`src/rtl/mips_pkg.sv`:
```
// mips_pkg: encodings and widths shared by the decoder, MEM and WB stages.
package mips_pkg;
  localparam int REG_AW = 5;
  typedef enum logic [1:0] {WB_ALU = 2'b00, WB_LOAD = 2'b01, WB_LINK = 2'b10} wb_sel_e;
  typedef enum logic [2:0] {LD_W = 3'd0, LD_H = 3'd1, LD_HU = 3'd2, LD_B = 3'd3, LD_BU = 3'd4} ld_type_e;
endpackage

```
`src/rtl/wb_stage_if.sv`:
```
// wb_stage_if: MEM/WB pipeline bus; the MEM stage drives it, the WB stage consumes it.
interface wb_stage_if #(parameter int DATA_W = 32, parameter int REG_AW = mips_pkg::REG_AW);
  logic              valid;
  logic              regWr;
  logic [REG_AW-1:0] WriteReg;
  logic [1:0]        wbSel;
  logic [2:0]        ldType;
  logic [1:0]        addrLo;
  logic [DATA_W-1:0] aluOut;
  logic [DATA_W-1:0] rdata;
  logic [DATA_W-1:0] pc8;
  modport master (output valid, regWr, WriteReg, wbSel, ldType, addrLo, aluOut, rdata, pc8);
  modport slave  (input  valid, regWr, WriteReg, wbSel, ldType, addrLo, aluOut, rdata, pc8);
endinterface

```
`src/rtl/load_align.sv`:
```
// load_align: picks and extends the addressed byte/half of a little-endian load word.
module load_align
  import mips_pkg::*;
(
  input  logic [31:0] rdata,
  input  logic [1:0]  addr_lo,
  input  logic [2:0]  ld_type,
  output logic [31:0] data,
  output logic        misalign
);
  logic [7:0]  byte_v;
  logic [15:0] half_v;
  assign byte_v = rdata[8*addr_lo +: 8];
  assign half_v = rdata[16*addr_lo[1] +: 16];
  assign data = ld_type == LD_B  ? {{24{byte_v[7]}}, byte_v} :
                ld_type == LD_BU ? {24'b0, byte_v} :
                ld_type == LD_H  ? {{16{half_v[15]}}, half_v} :
                ld_type == LD_HU ? {16'b0, half_v} : rdata;
  // Unknown load types behave as LW, including the word-alignment check.
  assign misalign = (ld_type == LD_H || ld_type == LD_HU) ? addr_lo[0] :
                    (ld_type == LD_B || ld_type == LD_BU) ? 1'b0 : |addr_lo;
endmodule

```
`src/rtl/wb_stage.sv`:
```
// wb_stage: MEM/WB register, write-back mux, GPR write qualification and retire counter.
module wb_stage
  import mips_pkg::*;
#(
  parameter int DATA_W = 32,
  parameter int REG_AW = mips_pkg::REG_AW
) (
  input  logic              clk,
  input  logic              rst_n,
  input  logic              stall,
  input  logic              flush,
  wb_stage_if.slave         mem,
  output logic              regWr,
  output logic [REG_AW-1:0] WriteReg,
  output logic [DATA_W-1:0] busW,
  output logic              wb_valid,
  output logic              misalign_err,
  output logic [31:0]       retire_cnt
);
  logic              valid_q, regwr_q;
  logic [REG_AW-1:0] wr_q;
  logic [1:0]        sel_q, lo_q;
  logic [2:0]        ld_q;
  logic [DATA_W-1:0] alu_q, rdata_q, pc8_q, ld_data;
  logic [31:0]       cnt_q;
  logic              ld_mis, mis;
  always_ff @(posedge clk or negedge rst_n) begin
    if (!rst_n) begin
      valid_q <= 1'b0;
      regwr_q <= 1'b0;
      wr_q    <= '0;
      sel_q   <= '0;
      ld_q    <= '0;
      lo_q    <= '0;
      alu_q   <= '0;
      rdata_q <= '0;
      pc8_q   <= '0;
      cnt_q   <= '0;
    end else begin
      valid_q <= mem.valid & ~stall & ~flush;
      regwr_q <= mem.regWr;
      wr_q    <= mem.WriteReg;
      sel_q   <= mem.wbSel;
      ld_q    <= mem.ldType;
      lo_q    <= mem.addrLo;
      alu_q   <= mem.aluOut;
      rdata_q <= mem.rdata;
      pc8_q   <= mem.pc8;
      cnt_q   <= cnt_q + {31'b0, valid_q & ~misalign_err};
    end
  end
  load_align u_align (
    .rdata    (rdata_q),
    .addr_lo  (lo_q),
    .ld_type  (ld_q),
    .data     (ld_data),
    .misalign (ld_mis)
  );
  assign mis          = (sel_q == WB_LOAD) & ld_mis;
  assign busW         = !valid_q ? '0 : sel_q == WB_LINK ? pc8_q : sel_q == WB_LOAD ? ld_data : alu_q;
  assign WriteReg     = wr_q;
  assign regWr        = valid_q & regwr_q & ~mis & (|wr_q);
  assign misalign_err = valid_q & regwr_q & mis;
  assign wb_valid     = valid_q;
  assign retire_cnt   = cnt_q;
endmodule
```
`src/flat_wrapper.sv`:
```
// flat-port wrapper written by rule: the top's interface ports become plain ports
module wb_stage_flat import mips_pkg::*;
#(
  parameter int DATA_W = 32,
  parameter int REG_AW = mips_pkg::REG_AW
)
  (clk, rst_n, stall, flush, regWr, WriteReg, busW, wb_valid, misalign_err, retire_cnt, mem_valid, mem_regWr, mem_WriteReg, mem_wbSel, mem_ldType, mem_addrLo, mem_aluOut, mem_rdata, mem_pc8);
  wb_stage_if #(.DATA_W(DATA_W), .REG_AW(REG_AW)) mem_i ();
  input  logic clk;
  input  logic rst_n;
  input  logic stall;
  input  logic flush;
  output logic regWr;
  output logic [REG_AW-1:0] WriteReg;
  output logic [DATA_W-1:0] busW;
  output logic wb_valid;
  output logic misalign_err;
  output logic [31:0] retire_cnt;
  input wire logic [$bits(mem_i.valid)-1:0] mem_valid;
  input wire logic [$bits(mem_i.regWr)-1:0] mem_regWr;
  input wire logic [$bits(mem_i.WriteReg)-1:0] mem_WriteReg;
  input wire logic [$bits(mem_i.wbSel)-1:0] mem_wbSel;
  input wire logic [$bits(mem_i.ldType)-1:0] mem_ldType;
  input wire logic [$bits(mem_i.addrLo)-1:0] mem_addrLo;
  input wire logic [$bits(mem_i.aluOut)-1:0] mem_aluOut;
  input wire logic [$bits(mem_i.rdata)-1:0] mem_rdata;
  input wire logic [$bits(mem_i.pc8)-1:0] mem_pc8;
  assign mem_i.valid = mem_valid;
  assign mem_i.regWr = mem_regWr;
  assign mem_i.WriteReg = mem_WriteReg;
  assign mem_i.wbSel = mem_wbSel;
  assign mem_i.ldType = mem_ldType;
  assign mem_i.addrLo = mem_addrLo;
  assign mem_i.aluOut = mem_aluOut;
  assign mem_i.rdata = mem_rdata;
  assign mem_i.pc8 = mem_pc8;
  wb_stage #(.DATA_W(DATA_W), .REG_AW(REG_AW)) u_core (.clk(clk), .rst_n(rst_n), .stall(stall), .flush(flush), .mem(mem_i), .regWr(regWr), .WriteReg(WriteReg), .busW(busW), .wb_valid(wb_valid), .misalign_err(misalign_err), .retire_cnt(retire_cnt));
endmodule
```
`config.mk`:
```
export PLATFORM = ihp-sg13g2
export DESIGN_NAME = wb_stage_flat
export DESIGN_NICKNAME = d
export VERILOG_FILES = /design/src/rtl/mips_pkg.sv /design/src/rtl/wb_stage_if.sv /design/src/rtl/load_align.sv /design/src/rtl/wb_stage.sv /design/src/flat_wrapper.sv
export SDC_FILE = /design/constraint.sdc
export NUM_CORES = 1
export LEC_CHECK = 0
export ABC_AREA = 1
export BUFFER_PORTS_ARGS = -buffer_cell sg13g2_buf_1
export CORE_MARGIN = 35
export CORE_UTILIZATION = 52
export CTS_CLUSTER_SIZE = 5
export DETAILED_ROUTE_END_ITERATION = 8
export HOLD_SLACK_MARGIN = 0.03
export PLACE_DENSITY = 0.88
export SYNTH_ARGS = -nofsm -noshare
export SYNTH_HDL_FRONTEND = slang
export SYNTH_SLANG_ARGS = --single-unit
```
`constraint.sdc`:
```
create_clock -name clk -period 3.8 [get_ports clk]
set_clock_uncertainty 0.15 [all_clocks]
set_input_delay 0.95 -clock clk [delete_from_list [all_inputs] [get_ports clk]]
set_output_delay 0.95 -clock clk [all_outputs]
set_load 0.01 [all_outputs]
```
==> results.py, run 1 <==
metrics = {
    "sta": {
        "slew_violations": 0,
        "fin_crit_ns": 3.41,
        "timing.setup.tns_ns": 0,
        "grt_setup_unrepaired": "false",
        "hold_viol": 0,
        "drv_fanout": 1,
        "max_slew_margin_pct": 88.6,
        "max_freq_mhz": 293,
        "fin_crit_sh_pct": 89.7,
        "setup_violations": 0,
        "tightest_slew_ns": 0.285,
    },
    "place": {
        "io_buffers": 185,
        "place_inst": 748,
        "routabilityCongestion": 0.596,
        "place_hpwl_mm": 22.7,
        "dpl-instance-area_mm2": 0.0120,
    },
    "global_route": {
        "grt.total_usage_pct": 8.39,
        "overflow": 0,
        "grt_pass1_vias": 5030,
        "grt_antenna_before_repair": 0,
        "grt_max_degree": 17,
        "grt_pass1_wl_mm": 41.0,
    },
    "logic_synthesis": {
        "syn_inst": 530,
        "synth.distinct_cells": 28,
        "ys_seq_area_share_pct": 66.6,
        "synth-simple-area-share_pct": 8.75,
        "synth.top_cell.area_share_pct": 66.6,
        "netlist_area_mm2": 0.0105,
        "syn-num-nets": 644,
        "ys_ff_latch": 142,
        "synth_compound_area_share_pct": 16.6,
        "synthMuxAreaShare_pct": 0.174,
        "yosys.area.top_type": "dfrbpq_1",
        "synthXorXnorAreaFrac_pct": 2.78,
        "ys_warn_count": 1,
        "synth.area.top_cells": "dfrbpq_1 67%, o21ai_1 8.0%, a21oi_1 6.4%, inv_1 2.7%, nand2_1 1.9%",
        "synth_comb_area_leader": "compound AO/OA/AOI/OAI gates",
        "postSynthAreaPerCell_um2": 19.7,
    },
    "job": {
        "cap_viol_max_count": 0,
    },
    "cells_and_area": {
        "finish.utilization_pct": 70.7,
        "area_delta_synth_final_pct": 30.4,
        "final_cells": 816,
        "antenna_cells": 0,
        "layout_commonest_cell": "buf_1",
        "most-common-layout-cells": "246 x buf_1, 142 x dfrbpq_1, 92 x o21ai_1",
        "layout.nets": 918,
        "design_area_mm2": 0.0136,
        "drive_gt1_share_pct": 8.21,
        "fillers": 808,
    },
    "power_and_ir_drop": {
        "leakagePower_nw": 468,
        "peakVddDrop_v": 0.00383,
        "power_density_mw_per_mm2": 301,
    },
    "detailed_routing": {
        "drt_wl_total_mm": 28.6,
        "num_vias": 5083,
        "antenna_left": 0,
        "first_pass_iters": 5,
        "via_per_inst": 6.23,
        "wire_per_inst_um": 35.1,
        "drcViolationCount": 0,
        "drt_iter0_drc": 500,
    },
    "worst_setup_path": {
        "crit_required_ns": 3.89,
        "cp-end-kind": "register",
        "critical_path_class": "register to register",
        "cp.arrival_ns": 3.50,
        "critPathLaunchType": "register",
        "crit_path_max_fanout": 8,
    },
    "clock_tree": {
        "clock_latency_ns": 0.37,
        "clockRootBuffer": "buf_8",
        "ctsResizeCount": 0,
        "cts_tree": "done",
        "cts-buffers-inserted": 49,
        "clkTransAtPathRegs_ns": 0.02,
        "cts_sinks": 142,
        "clk_path_buf_depth": 3,
        "htreeDepth": 5,
    },
    "floorplanning": {
        "die_h_um": 212,
        "io_pins": 186,
        "die_w_um": 212,
        "die_area_mm2": 0.0448,
        "num_rows": 36,
        "initial_utilization_pct": 54.2,
        "coreArea_mm2": 0.0193,
        "nWellTaps": 0,
    },
    "min_path": {
        "min_path_type": "register to register",
    },
    "outcome": {
        "status": "finished, violations left",
        "violations": "fanout limit",
    },
}
## power by group
| part | switching [W] | internal [W] |
|---|---|---|
| registers | 0.0000311 | 0.00208 |
| clock network | 0.000529 | 0.00126 |
| logic | 0.000132 | 0.0000732 |
| total | 0.000693 | 0.00341 |
## cells by family after synthesis
| family | count (synthesis) |
|---|---|
| simple gates | 103 |
| xor+xnor | 20 |
| buf+inv | 81 |
| mux | 1 |
| flops | 142 |
| compound gates | 183 |
## metal layers
layer   share of wire [%]  routed length, um  GRT usage [%]  up-vias
Metal5              0.010                  3              0        -
Metal1                  -                  -              -     2477
Metal3                 42              11900           12.6      248
Metal4                5.4               1540          0.231        4
Metal2                 53              15200           21.7     2354
## metrics by stage
| step | worst slack, ns | total power, W | hold slack [ns] |
|---|---|---|---|
| after floorplan | 0.967 | 0.00221 | 0.141 |
| after global placement | 0.569 | 0.00231 | 0.128 |
| after detailed placement | 0.346 | 0.00232 | 0.136 |
| after CTS | 0.280 | 0.00411 | 0.141 |
| after global routing | 0.0289 | 0.00422 | 0.158 |
| final | 0.390 | 0.00410 | 0.145 |
## layout make-up
type	count	area [um^2]	area share, %
Clock buffer	49	1500	11.0
Timing Repair Buffer	250	1820	13.4
Clock inverter	14	76.2	0.559
Sequential cell	142	6960	51.0
Inverter	54	310	2.28
Multi-Input combinational cell	307	2960	21.7
## worst paths after layout
kind / start / endpoint / slack (ns) / depth (start not counted)
min in group asynchronous: rst_n / u_core.retire_cnt[26] / 0.75 / 1
max in group asynchronous: rst_n / u_core.pc8_q[12] / 1.83 / 5
worst max-delay path: u_core.ld_q[0] / u_core.retire_cnt[29] / 0.39 / 20
worst min register to register: u_core.retire_cnt[6] / u_core.retire_cnt[6] / 0.14 / 2
worst max register to register: u_core.ld_q[0] / u_core.retire_cnt[29] / 0.39 / 20
worst min-delay path: u_core.retire_cnt[6] / u_core.retire_cnt[6] / 0.14 / 2
## registers in the layout, summed over array words and instances (netlist names)
signal and cells:
u_core.sel_q 2, u_core.pc8_q 32, u_core.ld_q 3, u_core.WriteReg 5, u_core.alu_q 32, u_core.regwr_q 1, u_core.lo_q 2, u_core.retire_cnt 32
u_core.rdata_q 32, u_core.wb_valid 1
## cell usage after synthesis
cell type / count
a21o_1: 7
a21oi_1: 74
a221oi_1: 9
a22oi_1: 1
and2_1: 1
and3_1: 1
buf_1: 22
buf_2: 3
buf_4: 1
buf_8: 1
dfrbpq_1: 142
inv_1: 51
inv_4: 3
mux2_1: 1
nand2_1: 27
nand2_2: 3
nand2b_1: 7
nand3_1: 9
nand4_1: 5
nor2_1: 18
nor2_2: 2
nor2b_1: 13
nor2b_2: 1
nor3_1: 11
nor3_2: 5
o21ai_1: 92
xnor2_1: 9
xor2_1: 11
## worst max-delay path, cell delays in order (launching register included)
cell      delay (ns)
dfrbpq_1        0.23
nor2_2          0.08
nor2b_2         0.07
nand2_2         0.13
nand2_2         0.06
nand2_2         0.06
nand3_1         0.07
nand4_1         0.25
nor3_2          0.19
nand4_1         0.14
buf_2           0.12
nor3_2          0.17
nand4_1         0.18
buf_2           0.13
nor3_2          0.14
nand4_1         0.24
nor3_2          0.18
nand4_1         0.31
nor3_2          0.23
nand3_1         0.13
nand2_1         0.06
## what timing repair did
item | in CTS | in global routing
setup buffers | 0 | 5
endpoints found under the hold margin | 0 | 0
hold buffers | 0 | 0
endpoints found under the setup margin | 0 | 5
Note: power is estimated with default switching activity, not from simulation.
==> inputs of run 2 (changes only) <==
GPL_TIMING_DRIVEN = 0   (was default)
==> run 2 against run 1 <==
Compared with the run above:
- the flow still finishes with violations (fanout limit)
- sequential share of layout area shrank 0.58 points
- critical path depth grew 3
- total power grew 0.48%
- die area is the same
- wire length grew 2.8%
- combinational power grew 3%
- largest cell class unchanged
- critical path type unchanged
- final cell count grew 2.2%
- non-clock buffer count grew 18
- utilization grew 0.81 points
- register-to-register slack lost 0.17 ns
- first-iteration DRC count shrank 13%
- global-route usage grew 0.14 points
==> results.py, run 2 (synthesized netlist as in run 1, its figures left out) <==
metrics = {
    "place": {
        "place_inst": 766,
        "dpl_worst_slack_ns": 0.0654,
        "dpl-instance-area_mm2": 0.0122,
        "io_buffers": 185,
        "place_hpwl_mm": 23.3,
        "routabilityCongestion": 0.590,
    },
    "sta": {
        "max_freq_mhz": 279,
        "fin_crit_ns": 3.58,
        "max_slew_margin_pct": 79.9,
        "drv_fanout": 1,
        "finalWorstSetupSlack_ns": 0.221,
        "slew_violations": 0,
        "fin_crit_sh_pct": 94.2,
        "setup_violations": 0,
        "hold_viol": 0,
        "timing.setup.tns_ns": 0,
        "tightest_slew_ns": 0.505,
    },
    "detailed_routing": {
        "first_pass_iters": 4,
        "metal3_length_mm": 12.6,
        "wl_metal4_mm": 1.61,
        "drt_wl_total_mm": 29.4,
        "via_per_inst": 6.20,
        "drcViolationCount": 0,
        "wirelength_metal2_mm": 15.2,
        "num_vias": 5173,
        "drt_iter0_drc": 436,
        "wire_per_inst_um": 35.3,
        "antenna_left": 0,
    },
    "worst_setup_path": {
        "crit_required_ns": 3.90,
        "r2r.worst_path.cells": 23,
        "cp-end-kind": "register",
        "critical_path_class": "register to register",
        "cp.arrival_ns": 3.68,
        "critPathLaunchType": "register",
        "crit_path_max_fanout": 8,
    },
    "global_route": {
        "grt_max_degree": 17,
        "grt_antenna_before_repair": 0,
        "overflow": 0,
        "grt_pass1_wl_mm": 41.4,
        "grt.total_usage_pct": 8.54,
        "grt_pass1_vias": 5099,
    },
    "power_and_ir_drop": {
        "power_w": 0.00412,
        "seqPwrFrac_pct": 51.1,
        "internal_power_w": 0.00341,
        "p_clk_share_pct": 43.8,
        "power.share.switching_pct": 17.2,
        "power_frac_comb_pct": 5.2,
        "p_sw_w": 0.000709,
        "power_density_mw_per_mm2": 299,
        "leakagePower_nw": 455,
        "peakVddDrop_v": 0.00298,
    },
    "clock_tree": {
        "clock_latency_ns": 0.37,
        "postCtsSetupBuffers": 0,
        "postCtsHoldBufs": 0,
        "ctsResizeCount": 0,
        "clk_path_buf_depth": 3,
        "cts-buffers-inserted": 49,
        "clockRootBuffer": "buf_8",
        "cts_sinks": 142,
        "htreeDepth": 5,
        "cts_tree": "done",
        "clkTransAtPathRegs_ns": 0.03,
    },
    "floorplanning": {
        "initial_utilization_pct": 54.2,
        "num_rows": 36,
        "die_h_um": 212,
        "io_pins": 186,
        "nWellTaps": 0,
        "die_area_mm2": 0.0448,
        "die_w_um": 212,
        "coreArea_mm2": 0.0193,
    },
    "min_path": {
        "min_path_type": "register to register",
        "min_path_cells": 1,
    },
    "cells_and_area": {
        "design_area_mm2": 0.0138,
        "layout_commonest_cell": "buf_1",
        "final_cells": 834,
        "layout.nets": 936,
        "antenna_cells": 0,
        "area_delta_synth_final_pct": 31.9,
        "most-common-layout-cells": "261 x buf_1, 142 x dfrbpq_1, 92 x o21ai_1",
        "drive_gt1_share_pct": 8.39,
    },
    "outcome": {
        "violations": "fanout limit",
        "status": "finished, violations left",
    },
    "job": {
        "cap_viol_max_count": 0,
    },
}
## run 2: cell types whose count changed in the layout (fill, tap and decap cells not counted), sizes merged
cell  previous run  this run
buf            299       317
## run 2: power groups by stage
stage                     clock network [W]  registers (W)  logic [W]
after global placement                    0        0.00213   0.000186
after detailed placement                  0        0.00212   0.000208
after CTS                           0.00181        0.00210   0.000213
final                               0.00180        0.00210   0.000212
after global routing                0.00188        0.00211   0.000234
after floorplan                           0        0.00212  0.0000903
## run 2: path summary, 6_finish.rpt
| kind | endpoint | startpoint | slack, ns |
|---|---|---|---|
| min | u_core.retire_cnt[8] | u_core.retire_cnt[8] | 0.14 |
| min in group asynchronous | u_core.rdata_q[22] | rst_n | 0.79 |
| min reg2reg | u_core.retire_cnt[8] | u_core.retire_cnt[8] | 0.14 |
| max | u_core.retire_cnt[29] | u_core.sel_q[0] | 0.22 |
| max reg2reg | u_core.retire_cnt[29] | u_core.sel_q[0] | 0.22 |
| max in group asynchronous | u_core.alu_q[5] | rst_n | 1.73 |
## run 2: routing by layer
layer,global-route usage [%],part of all wire (%),up-vias
Metal1,-,-,2514
Metal2,21.2,52,2419
Metal3,13.1,43,234
Metal4,0.730,5.5,6
Metal5,0,0.10,-
## run 2: final cells by class
| type | count | area, um^2 |
|---|---|---|
| Fill cell | 808 | 5480 |
| Timing Repair Buffer | 241 | 1750 |
| Clock buffer | 49 | 1500 |
| Multi-Input combinational cell | 307 | 2960 |
| Sequential cell | 142 | 6960 |
| Buffer | 27 | 225 |
| Inverter | 54 | 310 |
| Clock inverter | 14 | 76.2 |
## run 2: critical path, stage by stage (launching register included)
cell and delay (ns):
dfrbpq_1 0.16, inv_1 0.04, nor2_1 0.04, buf_2 0.09, buf_1 0.18, inv_4 0.06, buf_1 0.19, nor2_1 0.16
nand3_1 0.10, nand4_1 0.18, nor3_2 0.17, nand4_1 0.13, buf_4 0.12, nor3_2 0.20, nand4_1 0.16, buf_2 0.12
nor3_2 0.13, nand4_1 0.24, nor3_2 0.21, nand4_1 0.16, buf_2 0.13, nor3_2 0.16, nand3_1 0.13, nand2_1 0.06
## run 2: metrics by stage
step / utilization, % / hold slack [ns]
4_1_cts: 71.3 / 0.141
2_1_floorplan: - / 0.141
5_1_grt: 71.5 / 0.154
3_3_place_gp: 61.2 / 0.126
6_report: 71.5 / 0.136
3_5_place_dp: 63.1 / 0.134
==> inputs of run 3 (changes only) <==
MAX_ROUTING_LAYER = Metal4   (was default)
==> run 3 against run 2 <==
Compared with the run above:
- the run still ends with fanout limit unresolved
- register-to-register slack is essentially flat
- global-route usage increased by 3.3 points
- final cell count unchanged
- worst hold slack gained 0.0013 ns
- critical path depth did not move
- final area is the same
- critical path type unchanged
- largest cell class unchanged
==> results.py, run 3 (synthesized netlist as in run 1, its figures left out) <==
metrics = {
    "outcome": {
        "status": "finished, violations left",
        "violations": "fanout limit",
    },
    "cells_and_area": {
        "drive_gt1_share_pct": 8.39,
        "layout_commonest_cell": "buf_1",
        "layout.nets": 936,
        "most-common-layout-cells": "261 x buf_1, 142 x dfrbpq_1, 92 x o21ai_1",
        "antenna_cells": 0,
        "area_delta_synth_final_pct": 31.9,
        "fillers": 808,
        "design_area_mm2": 0.0138,
    },
    "job": {
        "cap_viol_max_count": 0,
    },
    "global_route": {
        "grt_pass1_wl_mm": 41.6,
        "grt_max_degree": 17,
        "overflow": 0,
        "grt.total_usage_pct": 11.8,
        "grt_antenna_before_repair": 0,
        "grt_pass1_vias": 5096,
    },
    "worst_setup_path": {
        "r2r.worst_path.cells": 23,
        "cp-end-kind": "register",
        "crit_path_max_fanout": 8,
        "worstPathCellList": "inv_1, nor2_1, buf_2, buf_1, inv_4, buf_1, nor2_1, nand3_1, nand4_1, nor3_2, nand4_1, buf_4, nor3_2, nand4_1, buf_2, nor3_2, nand4_1, nor3_2, nand4_1, buf_2, nor3_2, nand3_1, nand2_1",
        "slowest_delay_ns": 0.24,
        "cp.arrival_ns": 3.68,
        "critPathLaunchType": "register",
        "timing.rr.end": "u_core.retire_cnt[29]",
        "rrSetupSlack_ns": 0.22,
        "slowest_stage": "nand4_1",
        "critical_path_class": "register to register",
        "crit_required_ns": 3.90,
        "r2r-start": "u_core.sel_q[0]",
    },
    "power_and_ir_drop": {
        "peakVddDrop_v": 0.00299,
        "p_sw_w": 0.000708,
        "power_frac_comb_pct": 5.1,
        "p_clk_share_pct": 43.8,
        "power.share.switching_pct": 17.2,
        "seqPwrFrac_pct": 51.1,
        "power_density_mw_per_mm2": 299,
        "internal_power_w": 0.00341,
        "leakagePower_nw": 455,
    },
    "sta": {
        "setup_violations": 0,
        "max_freq_mhz": 279,
        "hold_slack_ns": 0.137,
        "fin_crit_sh_pct": 94.3,
        "slew_violations": 0,
        "hold_viol": 0,
        "fin_crit_ns": 3.58,
        "tightest_slew_ns": 0.513,
        "drv_fanout": 1,
        "max_slew_margin_pct": 79.5,
    },
    "clock_tree": {
        "postCtsSetupBuffers": 0,
        "cts-buffers-inserted": 49,
        "htreeDepth": 5,
        "cts_tree": "done",
        "clockRootBuffer": "buf_8",
        "cts_sinks": 142,
        "ctsResizeCount": 0,
        "clock_latency_ns": 0.37,
        "postCtsHoldBufs": 0,
        "clkTransAtPathRegs_ns": 0.02,
        "clk_path_buf_depth": 3,
    },
    "floorplanning": {
        "io_pins": 186,
        "initial_utilization_pct": 54.2,
        "die_h_um": 212,
        "coreArea_mm2": 0.0193,
        "nWellTaps": 0,
        "die_area_mm2": 0.0448,
        "num_rows": 36,
        "die_w_um": 212,
    },
    "min_path": {
        "whs_endpoint": "u_core.retire_cnt[8]",
        "min_path_cells": 1,
        "hp-start": "u_core.retire_cnt[8]",
        "min_path_type": "register to register",
    },
    "place": {
        "dpl-instance-area_mm2": 0.0122,
        "routabilityCongestion": 0.740,
        "io_buffers": 185,
        "place_hpwl_mm": 23.3,
    },
    "detailed_routing": {
        "first_pass_iters": 5,
        "drt_wl_total_mm": 29.5,
        "drt_iter0_drc": 485,
        "wire_per_inst_um": 35.3,
        "num_vias": 5178,
        "antenna_left": 0,
        "via_per_inst": 6.21,
        "drcViolationCount": 0,
    },
}
[run 3: cell counts in the layout (fill, tap and decap cells not counted)]
Identical to the previous run, type by type.
[run 3: layout make-up]
cell class | instances | area [um^2] | area share [%]
plain buffers | 27 | 225 | 1.63
clock buffers | 49 | 1500 | 10.9
clock inverters | 14 | 76.2 | 0.553
inverters | 54 | 310 | 2.25
multi-input cells | 307 | 2960 | 21.5
flip-flops and latches | 142 | 6960 | 50.5
repair buffers | 241 | 1750 | 12.7
[run 3: worst max-delay path by stage]
stage	from	endpoint	slack (ns)	cells past startpoint
global placement	rst_n	u_core.alu_q[9]	-0.60	1
global route	u_core.sel_q[0]	u_core.retire_cnt[29]	-0.03	23
CTS	u_core.sel_q[0]	u_core.retire_cnt[29]	0.03	21
finish	u_core.sel_q[0]	u_core.retire_cnt[29]	0.22	23
floorplan	u_core.ld_q[2]	u_core.retire_cnt[29]	0.97	20
detailed placement	u_core.sel_q[0]	u_core.retire_cnt[29]	0.07	21
[run 3: metal layers]
| layer | GRT usage [%] | routed length (um) |
|---|---|---|
| Metal4 | 0.605 | 1540 |
| Metal2 | 21.4 | 15300 |
| Metal3 | 13.1 | 12600 |
| Metal5 | - | 0 |
[run 3: worst max-delay path, delay by kind of cell, from the launching register on]
kind,cells,cell delay (ns)
buf+inv,8,0.93
flops,1,0.16
simple gates,15,2.19
[run 3: metrics by stage]
step	power, W	setup slack [ns]	utilization, %	setup TNS (ns)	cells
final	0.00412	0.216	71.5	0	834
after global routing	0.00422	-0.0320	71.5	-0.0647	834
after CTS	0.00413	0.0287	71.3	0	829
after detailed placement	0.00233	0.0654	63.1	0	766
after global placement	0.00232	-0.600	61.2	-80.13	715
after floorplan	0.00221	0.967	-	0	530
[run 3: power by group through the flow]
| stage | combinational, W | sequential (W) | clock [W] |
|---|---|---|---|
| CTS | 0.000213 | 0.00210 | 0.00181 |
| global placement | 0.000186 | 0.00213 | 0 |
| floorplan | 0.0000903 | 0.00212 | 0 |
| detailed placement | 0.000208 | 0.00212 | 0 |
| finish | 0.000211 | 0.00210 | 0.00180 |
| global route | 0.000234 | 0.00211 | 0.00188 |
